<file path="config.mk">
export PLATFORM = asap7
export DESIGN_NAME = paint_wr_arbiter
export DESIGN_NICKNAME = d
export VERILOG_FILES = /design/src/rtl/paint_pkg.sv /design/src/rtl/paint_rr_arb.sv /design/src/rtl/paint_wr_arbiter.sv
export SDC_FILE = /design/constraint.sdc
export NUM_CORES = 1
export LEC_CHECK = 0
export ABC_AREA = 1
export BUFFER_PORTS_ARGS = -buffer_cell BUFx2_ASAP7_75t_R
export CAP_MARGIN = 20
export CORE_ASPECT_RATIO = 1.1
export CORE_MARGIN = 0.5
export CORE_UTILIZATION = 61
export CORNER = BC
export CTS_BUF_LIST = BUFx8_ASAP7_75t_R
export DETAILED_ROUTE_END_ITERATION = 10
export PLACE_DENSITY = 0.89
export SYNTH_ARGS = -nofsm -noshare
export SYNTH_HDL_FRONTEND = slang
export SYNTH_SLANG_ARGS = --single-unit
</file>
<file path="constraint.sdc">
# times in ps, capacitances in fF
create_clock -name clk -period 300 [get_ports clk]
set_input_delay 60 -clock clk [delete_from_list [all_inputs] [get_ports clk]]
set_output_delay 60 -clock clk [all_outputs]
set_load 3 [all_outputs]
</file>
<file path="src/rtl/paint_pkg.sv">
// rtl/paint_pkg.sv - shared paint RAM color codes and frame geometry
package paint_pkg;

    typedef enum logic [2:0] {
        ERASE  = 3'd0,
        WHITE  = 3'd1,
        BLACK  = 3'd2,
        RED    = 3'd3,
        BLUE   = 3'd4,
        YELLOW = 3'd5,
        GREEN  = 3'd6,
        PURPLE = 3'd7
    } color_e;

    localparam int PAINT_DEPTH  = 640 * 480;
    localparam int PAINT_ADDR_W = 19;

endpackage

</file>
<file path="src/rtl/paint_rr_arb.sv">
// rtl/paint_rr_arb.sv - 2-way write arbiter, bit0 = brush, bit1 = stamp
// PAINT_WR_ROUND_ROBIN_EN selects round-robin; otherwise brush has fixed priority.
module paint_rr_arb (
`ifdef PAINT_WR_ROUND_ROBIN_EN
    input  logic       clk,
    input  logic       reset,
`endif
    input  logic [1:0] req_i,
    output logic [1:0] gnt_o
);

`ifdef PAINT_WR_ROUND_ROBIN_EN
    // ptr_q == 0 favors brush, 1 favors stamp; it flips to the other port after each grant
    logic ptr_q;

    always_comb begin
        gnt_o = 2'b00;
        if (!ptr_q) begin
            if (req_i[0])      gnt_o = 2'b01;
            else if (req_i[1]) gnt_o = 2'b10;
        end else begin
            if (req_i[1])      gnt_o = 2'b10;
            else if (req_i[0]) gnt_o = 2'b01;
        end
    end

    always_ff @(posedge clk) begin
        if (reset)         ptr_q <= 1'b0;
        else if (gnt_o[0]) ptr_q <= 1'b1;
        else if (gnt_o[1]) ptr_q <= 1'b0;
    end
`else
    always_comb begin
        gnt_o = 2'b00;
        if (req_i[0])      gnt_o = 2'b01;
        else if (req_i[1]) gnt_o = 2'b10;
    end
`endif

endmodule

</file>
<file path="src/rtl/paint_wr_arbiter.sv">
// rtl/paint_wr_arbiter.sv - paint RAM write port: brush/stamp arbitration plus full-frame clear
// PAINT_WR_ROUND_ROBIN_EN selects round-robin arbitration between brush and stamp.
module paint_wr_arbiter
    import paint_pkg::*;
#(
    parameter int ADDR_W = PAINT_ADDR_W,
    parameter int DEPTH  = PAINT_DEPTH
) (
    input  logic              clk,
    input  logic              reset,
    input  logic              clear_req,
    input  logic              brush_req,
    input  logic [ADDR_W-1:0] brush_addr,
    input  logic [2:0]        brush_data,
    output logic              brush_gnt,
    input  logic              stamp_req,
    input  logic [ADDR_W-1:0] stamp_addr,
    input  logic [2:0]        stamp_data,
    output logic              stamp_gnt,
    output logic              ram_wren,
    output logic [ADDR_W-1:0] ram_wr_addr,
    output logic [2:0]        ram_wr_data,
    output logic              clear_busy,
    output logic              clear_done
);

    typedef enum logic {
        S_IDLE,
        S_CLEAR
    } state_e;

    localparam logic [ADDR_W-1:0] LAST_ADDR = ADDR_W'(DEPTH - 1);

    state_e            state_q;
    logic [ADDR_W-1:0] cnt_q;
    logic              ram_wren_q;
    logic [ADDR_W-1:0] ram_wr_addr_q;
    logic [2:0]        ram_wr_data_q;
    logic              clear_done_q;

    logic              arb_en;
    logic [1:0]        arb_req;
    logic [1:0]        arb_gnt;

    // A clear request in IDLE takes the cycle, so pending requests wait for the sweep
    assign arb_en  = !reset && (state_q == S_IDLE) && !clear_req;
    assign arb_req = {stamp_req, brush_req} & {2{arb_en}};

    paint_rr_arb u_arb (
`ifdef PAINT_WR_ROUND_ROBIN_EN
        .clk   (clk),
        .reset (reset),
`endif
        .req_i (arb_req),
        .gnt_o (arb_gnt)
    );

    always_ff @(posedge clk) begin
        if (reset) begin
            state_q       <= S_IDLE;
            cnt_q         <= '0;
            ram_wren_q    <= 1'b0;
            ram_wr_addr_q <= '0;
            ram_wr_data_q <= 3'b000;
            clear_done_q  <= 1'b0;
        end else begin
            ram_wren_q   <= 1'b0;
            clear_done_q <= 1'b0;
            case (state_q)
                S_IDLE: begin
                    if (clear_req) begin
                        state_q <= S_CLEAR;
                        cnt_q   <= '0;
                    end else if (arb_gnt[0]) begin
                        ram_wren_q    <= 1'b1;
                        ram_wr_addr_q <= brush_addr;
                        ram_wr_data_q <= brush_data;
                    end else if (arb_gnt[1]) begin
                        ram_wren_q    <= 1'b1;
                        ram_wr_addr_q <= stamp_addr;
                        ram_wr_data_q <= stamp_data;
                    end
                end
                S_CLEAR: begin
                    ram_wren_q    <= 1'b1;
                    ram_wr_addr_q <= cnt_q;
                    ram_wr_data_q <= ERASE;
                    if (cnt_q == LAST_ADDR) begin
                        state_q      <= S_IDLE;
                        cnt_q        <= '0;
                        clear_done_q <= 1'b1;
                    end else begin
                        cnt_q <= cnt_q + ADDR_W'(1);
                    end
                end
            endcase
        end
    end

    assign brush_gnt   = arb_gnt[0];
    assign stamp_gnt   = arb_gnt[1];
    assign ram_wren    = ram_wren_q;
    assign ram_wr_addr = ram_wr_addr_q;
    assign ram_wr_data = ram_wr_data_q;
    assign clear_busy  = (state_q == S_CLEAR);
    assign clear_done  = clear_done_q;

endmodule

</file>
; ---- Word level (Yosys, flattened, before mapping)
; Index checks and enable logic that the tools add are counted.
[totals]
mem_bits_rw = 0
output_inout_bits = 27
ff_bits = 44
romBits = 0
input_bits = 49
n_memories = 0
latchBits = 0
elab_cells = 40
[classes]
n_div = 0
n_bitwise = 2
mul = 0
n_shift = 0
eq_ne = 4
reduce_logical = 6
n_addsub = 1
muxes = 21
n_lt_le_gt_ge = 0
[ops]
columns = operator, n
row1 = $mux 19, 5
row2 = $pmux 19 s2, 2
row3 = $add 19x1->19 const B, 1
row4 = $eq 19x19->1 const B, 1
row5 = $mux 3, 3
row6 = $mux 1, 6
row7 = $pmux 3 s2, 1
row8 = $mux 2, 2
row9 = $ne 2x2->1 const B, 2
row10 = $pmux 1 s2, 2
row11 = $ne 3x3->1 const B, 1
row12 = $and 2x2->2, 1
row13 = $logic_and 1x1->1, 2
row14 = $logic_not 1->1, 2
row15 = $reduce_and 2->1, 1
row16 = $reduce_or 2->1, 1
row17 = $not 1->1, 1

; ---- Longest topological paths before layout
; Gate-level depths: netlist of run 1.
[depth]
word_depth = 10
mapped_depth = 11
depth_no_buf = 8

; ---- Hierarchy
; Synthesis of run 1 repeated with hierarchy kept, for this count alone.
[unflattened]
cells_unflattened = 333
area_unflattened_um2 = 39.337
[by_module_without_submodules]
columns = module, seq_area_each_um2, area_per_inst_um2, instances, cells_each
row1 = paint_wr_arbiter, 12.830, 39.060, 1, 330
row2 = paint_rr_arb, 0.000, 0.277, 1, 3

; ---- Worst setup path before layout of run 1
; No wires, ideal clock.
[synth_timing]
kind = input to register
from = input reset
to = register ram_wr_addr_q[16], in the netlist ram_wr_addr[16]
t_required_ps = 285.1
arrival_time_ps = 208.5
cell_stages = 11
path_buffers = 5
setup_slack_ps = 76.6
setup_ps = 14.9
cell_sequence = BUFx6f > INVx4 > AND3x1 > BUFx6f > AOI21x1 > BUFx6f > NAND2x2 > BUFx6f > BUFx12f > OAI21x1 > AOI21x1
[synth_via]
elab_chain_len = 8
word_cells_on_any_way = 11
classes_between = eq/ne: 1 / mux: 5 / bitwise: 1 / reduce/logical: 4
[synth_rtl]
columns = element, line_no
row1 = start: declaration, paint_wr_arbiter.sv:10  ; input logic reset,
row2 = $logic_not 1->1, paint_wr_arbiter.sv:46  ; assign arb_en = !reset && (state_q == S_IDLE) && !clear_req;
row3 = $logic_and 1x1->1 (2 in series), paint_wr_arbiter.sv:46
row4 = $and 2x2->2, paint_wr_arbiter.sv:47  ; assign arb_req = {stamp_req, brush_req} & {2{arb_en}};
row5 = $mux 2 (on tied branches), "paint_rr_arb.sv:35, paint_rr_arb.sv:36"
row6 = $mux 19 / $mux 2 (equally long branches), "paint_wr_arbiter.sv:74, paint_rr_arb.sv:35"
row7 = $mux 19 / $ne 3x3->1 (equally long branches), -
row8 = $pmux 19 s2 / $reduce_and 2->1 (equally long branches), -
row9 = end signal: assignment, paint_wr_arbiter.sv:76  ; ram_wr_addr_q <= brush_addr;
row10 = end signal: assignment, paint_wr_arbiter.sv:80  ; ram_wr_addr_q <= stamp_addr;
row11 = end signal: assignment, paint_wr_arbiter.sv:86  ; ram_wr_addr_q <= cnt_q;
row12 = end: declaration, paint_wr_arbiter.sv:37  ; logic [ADDR_W-1:0] ram_wr_addr_q;
; Parallel ways exist; a longest one is shown, timed or not. The select of a mux whose other input is x is not followed.
; A chain may end at the register's enable or synchronous reset.

; ---- Worst setup path after layout of run 1
[layout_timing]
from = register state_q, in the netlist clear_busy
to = output brush_gnt
[layout_via]
elab_chain_len = 5
[layout_rtl]
columns = element, line_no
row1 = start: declaration, paint_wr_arbiter.sv:34  ; state_e state_q;
row2 = start signal: assignment, paint_wr_arbiter.sv:60  ; state_q <= S_IDLE;
row3 = start signal: assignment, paint_wr_arbiter.sv:72  ; state_q <= S_CLEAR;
row4 = start signal: assignment, paint_wr_arbiter.sv:89  ; state_q <= S_IDLE;
row5 = $not 1->1, -
row6 = $logic_and 1x1->1 (2 in series), paint_wr_arbiter.sv:46
row7 = $and 2x2->2, paint_wr_arbiter.sv:47
row8 = $mux 2, paint_rr_arb.sv:35  ; if (req_i[0]) gnt_o = 2'b01;
row9 = end: declaration, paint_wr_arbiter.sv:15  ; output logic brush_gnt,
; Every way passes these cells.

==> results of run 1 <==
[kinds of logic after synthesis]
kind of cell / synth area share [%]
AND/OR/NAND/NOR: 29.83
AO/OA/AOI/OAI: 28.10
buffers and inverters: 11.77
flip-flops: 29.93
XOR/XNOR: 0.3741
[final cells by class]
cell class | count | share of cell area, %
clock buffer | 6 | 2.102
clock inverter | 2 | 0.1751
inverter | 63 | 5.633
multi-input combinational | 248 | 50.03
sequential | 44 | 25.69
tap | 64 | 3.736
timing repair buffer | 84 | 12.64
[Yosys cell counts (3+ instances only)]
master / count / area share (%)
BUFx2: 13 / 2.2
OAI21x1: 32 / 8.7
NAND2x1: 64 / 13
AND2x2: 13 / 2.7
DFFHQNx1: 44 / 30
NOR2x1: 42 / 8.6
INVx1: 61 / 6.2
AO21x1: 17 / 3.5
OR2x2: 3 / 0.61
AOI21x1: 39 / 11
AND3x1: 13 / 2.7
BUFx6f: 4 / 1.4
AOI22x1: 10 / 3.4
OA211x2: 4 / 1.1
[path summary, 6_finish.rpt]
check	start	endpoint	slack (ps)
setup reg to reg	clear_busy	ram_wr_addr[1]	68
hold reg to reg	cnt_q[10]	cnt_q[10]	46
hold / removal	reset	ram_wr_data[2]	40
setup / recovery	clear_busy	brush_gnt	37
[state kept, by name, indices dropped and copies added (netlist names)]
register	count
clear_busy	1
clear_done	1
cnt_q	19
ram_wr_addr	19
ram_wr_data	3
ram_wren	1
[per-stage QoR]
step,worst slack [ps],power (mW),area [µm²],hold WS (ps)
after detailed placement,40.57,0.4298,48.81,45.08
final,37.06,0.5898,49.95,39.97
after global placement,44.60,0.4277,48.81,43.58
after global routing,31.27,0.6027,49.95,40.63
after CTS,38.70,0.5903,49.95,40.25
after floorplan,76.61,0.3963,42.87,41.59
[where the power goes]
part           total [mW]  leakage (nW)  switching, mW  internal, mW
registers           0.250          7.17        0.00629         0.244
clock network       0.166         0.946         0.0743        0.0921
logic               0.173          20.0          0.106        0.0668
total               0.590          28.1          0.187         0.403
[per-layer routing]
metal / wire length [µm] / up-vias / part of all wire (%)
M3: 408 / 227 / 50
M7: 0 / - / 0
M1: - / 1323 / -
M5: 33 / 0 / 4.1
M2: 287 / 1707 / 35
M6: 0 / 0 / 0
M4: 84 / 53 / 10
[worst register-to-register path: stages, from the launching register on]
cell	delay, ps
DFFHQNx1	60
INVx2	43
NOR2x1	21
AND3x1	24
BUFx3	32
NAND2x1	15
AO21x1	18
AOI21x1	9
==> qor.yml, run 1 <==
fill_cells: 341
initial_core_util_pct: 62.50
placed_cells: 503
fin_cells: 511
wirelength_um: 814
cts_tree: "built"
power_density_nw_per_um2: 11810
rsz0062_at_grt: "false"
grt_pass1_vias: 3160
synth-async-reset-ratio_pct: 0
final_antenna_net_count: 0
cts-root-buf: "BUFx8"
m2_usage_pct: 25.85
path_buf_inv: 2
cp-end-kind: "primary output"
path_class: "reg -> out"
num_vias: 3310
grtUsageTotal_pct: 11.61
cts_inserted_buffers: 5
utilization_pct: 72.83
multi_input_area_um2: 24.99
clock_path_buffers: 2
whs_path_depth: 2
cts.repair.resized: 0
grt-ovfl-total: 0
slowest_delay_ps: 60
grt_pass1_wl_um: 1322
syn_nets: 425
drive_gt1_share_pct: 26.17
outcome: "finished, final reports clean"
die_w_um: 8.992
synth.ff_latch_count: 44
layout_common_cells: "75 x BUFx2, 64 x NAND2x1, 63 x INVx1"
drv_slew: 0
fin_worst_skew_ps: 1.685
period_minus_slack_ps: 262.9
synth_seq_area_share_pct: 29.93
critPathRequiredTime_ps: 240
leakagePower_nw: 28.14
area_growth_syn_to_layout_pct: 16.53
reg2regPathDepth: 7
diodes: 0
h-tree-depth: 2
syn_area_um2: 42.87
grt_use_m3_pct: 24.17
area.sequential_um2: 12.83
crit_path_top_delay_cell: "DFFHQNx1"
min_path_type: "in -> reg"
core_area_um2: 68.58
finalHoldViolCount: 0
drc_errors: 0
wl_per_cell_um: 1.593
peakVddDrop_mv: 3.294
die_h_um: 9.791
postCtsSetupRepairBufs: 0
synth_ff_type: "DFFHQNx1"
die-area_um2: 88.04
std_cell_rows: 32
path_clk_slew_ps: 13
setup_tns_ps: 0
port-buffer-count: 75
path_delay_family: "buffers and inverters"
final_common_cell: "BUFx2"
syn_inst: 376
critPathArrivalTime_ps: 203
finalCritPeriodShare_pct: 87.65
cap_viol_max_count: 0
fmax_mhz: 3803
ioPinCount: 76
worstMarginPinSlew_ps: 111.2
worst-path-stages: 4
drt_iter0_drc: 41
fin_nets: 495
hpwl_um: 647.5
cts_num_sinks: 44
cp_max_fo: 19
grt_busiest_layer: "M2"
synth_cell_types: 26
finalSetupViolCount: 0
via_per_inst: 6.477
grtUsagem4_pct: 2.359
first_pass_iters: 2
grt_max_degree: 34
cts_hold_buffers: 0
synth.avg_cell_area_um2: 0.1140
critPathLaunchType: "register"
yosysWarnings: 1
clkLatencyLatePin_ps: 36
crit_path_cell_trace: "INVx2 > NOR2x1 > AND3x1 > BUFx2"
relSlewSlack_pct: 65.25
gp_congestion: 0.5249
No activity file was read; power rests on OpenSTA's default activity.
==> inputs of run 2 (changes only) <==
CORE_MARGIN = unset   (was 0.5)
CORE_UTILIZATION = 60   (was 61)
SKIP_CTS_REPAIR_TIMING = 1   (was unset)
SYNTH_HIERARCHICAL = 1   (was unset)
SYNTH_MINIMUM_KEEP_SIZE = 0   (was unset)
==> qor.yml, run 2 <==
outcome: "finished, final reports clean"
rsz0062_at_grt: "false"
synth_largest_area_cell: "DFFHQNx1"
cp_max_fo: 25
cts_num_sinks: 44
drt_iter0_drc: 74
power_density_nw_per_um2: 13130
synth_common_cells: "80 x OA21x2, 44 x DFFHQNx1, 44 x INVx1"
finalSetupViolCount: 0
hpwl_um: 623.6
path_class: "reg -> out"
fin_worst_skew_ps: 2.147
diodes: 0
critPathArrivalTime_ps: 206
final_common_cell: "OA21x2"
finalHoldViolCount: 0
utilization_pct: 72.08
fin_nets: 447
num_vias: 3090
grt_pass1_vias: 3110
ioPinCount: 76
die-area_um2: 102.0
grt-ovfl-total: 0
drv_slew: 0
path_delay_family: "buffers and inverters"
layout_common_cells: "80 x OA21x2, 75 x BUFx2, 44 x INVx1, 44 x DFFHQNx1, 30 x NOR2x1"
grtUsageTotal_pct: 10.04
grt_max_degree: 36
cap_viol_max_count: 0
h-tree-depth: 2
clock_path_buffers: 2
leakagePower_nw: 27.35
drive_gt1_share_pct: 47.62
crit_path_cell_trace: "INVx5 > NOR2x1 > AND3x1 > BUFx3 > BUFx2"
area_growth_syn_to_layout_pct: 17.61
cts-root-buf: "BUFx8"
clkLatencyLatePin_ps: 37
gp_congestion: 0.5344
initial_core_util_pct: 61.29
port-buffer-count: 75
synth_ff_type: "DFFHQNx1"
yosysTopAreaCellShare_pct: 32.62
crit_path_top_delay_cell: "DFFHQNx1"
die_w_um: 9.720
synth.ff_latch_count: 44
min_path_type: "in -> reg"
fin_cells: 461
final_antenna_net_count: 0
synth_most_common_cell: "OA21x2"
finalCritPeriodShare_pct: 88.73
synth_cell_types: 30
path_buf_inv: 3
drc_errors: 0
yosysWarnings: 33
worstMarginPinSlew_ps: 113.0
std_cell_rows: 31
cts_tree: "built"
placed_cells: 453
relSlewSlack_pct: 64.69
syn_inst: 333
setup_tns_ps: 0
critPathLaunchType: "register"
critPathRequiredTime_ps: 240
synth.area.top_cells: "DFFHQNx1 33%, OA21x2 21%, NOR2x1 6.7%"
wirelength_um: 811
synth.avg_cell_area_um2: 0.1181
die_h_um: 10.49
first_pass_iters: 4
cts_inserted_buffers: 5
grt_pass1_wl_um: 1354
wl_per_cell_um: 1.759
peakVddDrop_mv: 4.123
slowest_delay_ps: 48
core_area_um2: 64.18
fmax_mhz: 3757
syn_nets: 382
path_clk_slew_ps: 13
synth-async-reset-ratio_pct: 0
cp-end-kind: "primary output"
via_per_inst: 6.703
synth_seq_area_share_pct: 32.62
syn_area_um2: 39.34
period_minus_slack_ps: 266.2
## run 2: cell count changes after synthesis, sizes merged, moves of 10 or more
cell	change
AOI21	-38
INV	-14
NAND2	-42
OAI21	-13
NOR2	-10
OA21	+78
## run 2: metal layers
layer  up-vias  wire length [µm]  track usage, %
M7           -                 0               0
M6           0                 0               0
M5           0                40           3.650
M4          52                69           2.579
M3         192               389           20.35
M2        1620               311           22.18
M1        1226                 -               -
## run 2: where the power goes
group / total, mW / internal, mW / leakage, nW / switching, mW
logic: 0.179 / 0.0913 / 19.1 / 0.0873
registers: 0.253 / 0.247 / 7.18 / 0.00578
clock network: 0.176 / 0.0950 / 1.04 / 0.0809
## run 2: cell families (layout without fill, tap and decap cells)
| kind of cell | Yosys count | count (layout) | share of synthesized area, % |
|---|---|---|---|
| AND/OR/NAND/NOR | 86 | 86 | 21.02 |
| AO/OA/AOI/OAI | 132 | 132 | 34.99 |
| flip-flops | 44 | 44 | 32.62 |
| XOR/XNOR | 2 | 2 | 0.8154 |
| buffers and inverters | 69 | 135 | 10.56 |
## run 2: final cells by class
type / instances / area, µm²
clock buffer: 6 / 1.050
clock inverter: 2 / 0.1750
fill: 354 / 17.92
inverter: 49 / 2.318
multi-input combinational: 220 / 22.35
sequential: 44 / 12.83
tap: 62 / 1.808
timing repair buffer: 78 / 5.730
## run 2: worst paths after layout
path,start,end,slack [ps],cells after the start
max,clear_busy,brush_gnt,34,5
min,reset,clear_busy,37,2
max reg2reg,clear_busy,ram_wr_addr[15],38,9
min reg2reg,ram_wr_data[0],ram_wr_data[0],47,2
## run 2: per-stage QoR
step,hold WS [ps],setup WS [ps],power [mW],area [µm²]
after global placement,46.19,19.78,0.4366,45.04
after detailed placement,46.02,15.34,0.4383,45.04
after global routing,36.93,27.23,0.6209,46.26
after CTS,37.11,36.70,0.6082,46.26
after floorplan,47.48,15.05,0.4051,39.34
final,37.14,33.82,0.6074,46.26
==> inputs of run 3 (changes only) <==
CORE_ASPECT_RATIO = 0.75   (was 1.1)
==> qor.yml, run 3 (synthesized netlist as in run 2, its figures left out) <==
outcome: "finished, final reports clean"
grt_pass1_wl_um: 1369
dp_slack_ps: 20.97
die_w_um: 11.35
num_vias: 3090
std_cell_rows: 25
grt_max_degree: 36
die_h_um: 9.012
cts-root-buf: "BUFx8"
diodes: 0
layout_common_cells: "80 x OA21x2, 75 x BUFx2, 44 x INVx1, 44 x DFFHQNx1, 30 x NOR2x1"
fin_ws_ps: 30.27
h-tree-depth: 2
crit_path_cell_trace: "INVx5 > NOR2x1 > AND3x1 > BUFx3 > BUFx2"
cap_viol_max_count: 0
clock_path_buffers: 2
min_path_type: "in -> reg"
via_per_inst: 6.897
crit_path_top_delay_cell: "DFFHQNx1"
first_pass_iters: 4
drt_iter0_drc: 48
cts_inserted_buffers: 5
fmax_mhz: 3707
rsz0062_at_grt: "false"
ioPinCount: 76
m2_length_um: 340
fin_worst_skew_ps: 1.564
clkLatencyLatePin_ps: 36
wl_m3_um: 350
drv_slew: 0
final_common_cell: "OA21x2"
final_antenna_net_count: 0
period_minus_slack_ps: 269.7
cp_max_fo: 20
die-area_um2: 102.3
fin_cells: 448
worstMarginPinSlew_ps: 121.4
cts_num_sinks: 44
fin_nets: 447
critPathRequiredTime_ps: 240
leakagePower_nw: 27.16
slowest_delay_ps: 48
critPathArrivalTime_ps: 210
m4WireLength_um: 129
power_density_nw_per_um2: 12900
core_area_um2: 62.69
wl_per_cell_um: 1.895
hpwl_um: 646.9
finalCritPeriodShare_pct: 89.91
area_growth_syn_to_layout_pct: 16.20
p_total_mw: 0.5897
relSlewSlack_pct: 62.05
whs_ps: 38.07
drive_gt1_share_pct: 47.49
initial_core_util_pct: 62.74
finalSetupViolCount: 0
drc_errors: 0
cts_tree: "built"
wirelength_um: 849
placed_cells: 441
path_class: "reg -> out"
grt-ovfl-total: 0
gp_congestion: 0.5324
grt_pass1_vias: 2898
peakVddDrop_mv: 3.456
finalHoldViolCount: 0
cp-end-kind: "primary output"
critPathLaunchType: "register"
port-buffer-count: 75
setup_tns_ps: 0
grtUsageTotal_pct: 10.62
path_clk_slew_ps: 13
==> run 3: cell count changes in the layout (fill, tap and decap cells not counted), sizes merged <==
cell	previous run	this run
BUF	84	83
==> run 3: final timing paths <==
kind / start / end / slack, ps / cells after the start
max reg2reg: clear_busy / ram_wr_addr[16] / 40 / 9
min: reset / clear_busy / 38 / 2
max: clear_busy / brush_gnt / 30 / 5
min reg2reg: ram_wr_data[1] / ram_wr_data[1] / 47 / 2
==> run 3: metrics by stage <==
step | utilization [%] | cell area [µm²]
3_3_place_gp | 71.28 | 44.69
4_1_cts | 72.91 | 45.71
5_1_grt | 72.91 | 45.71
2_1_floorplan | - | 39.34
6_report | 72.91 | 45.71
3_5_place_dp | 71.28 | 44.69
==> run 3: worst max-delay path: cells and delay by family (launching register included) <==
kind,cells,cell delay (ps)
buffers and inverters,3,67
and+or+nand+nor,2,53
DFF,1,48
==> run 3: power by group <==
group,leakage (nW),switching (mW),internal [mW],total [mW]
sequential,7.18,0.00567,0.247,0.253
combinational,19.1,0.0881,0.0914,0.180
clock,0.859,0.0784,0.0789,0.157
==> run 3: per-layer routing <==
metal | vias to the layer above | share of wire (%) | global-route usage [%]
M1 | 1225 | - | -
M2 | 1595 | 40 | 27.42
M3 | 228 | 41 | 18.36
M4 | 42 | 15 | 2.944
M5 | 0 | 3.4 | 3.336
M6 | 0 | 0 | 0
M7 | - | 0 | 0
==> run 3: layout make-up <==
class                           count  area [µm²]
Inverter                           49       2.318
Tap cell                           50       1.458
Fill cell                         343       16.99
Clock buffer                        5      0.8748
Sequential cell                    44       12.83
Timing Repair Buffer               78       5.730
Clock inverter                      2      0.1458
Multi-Input combinational cell    220       22.35
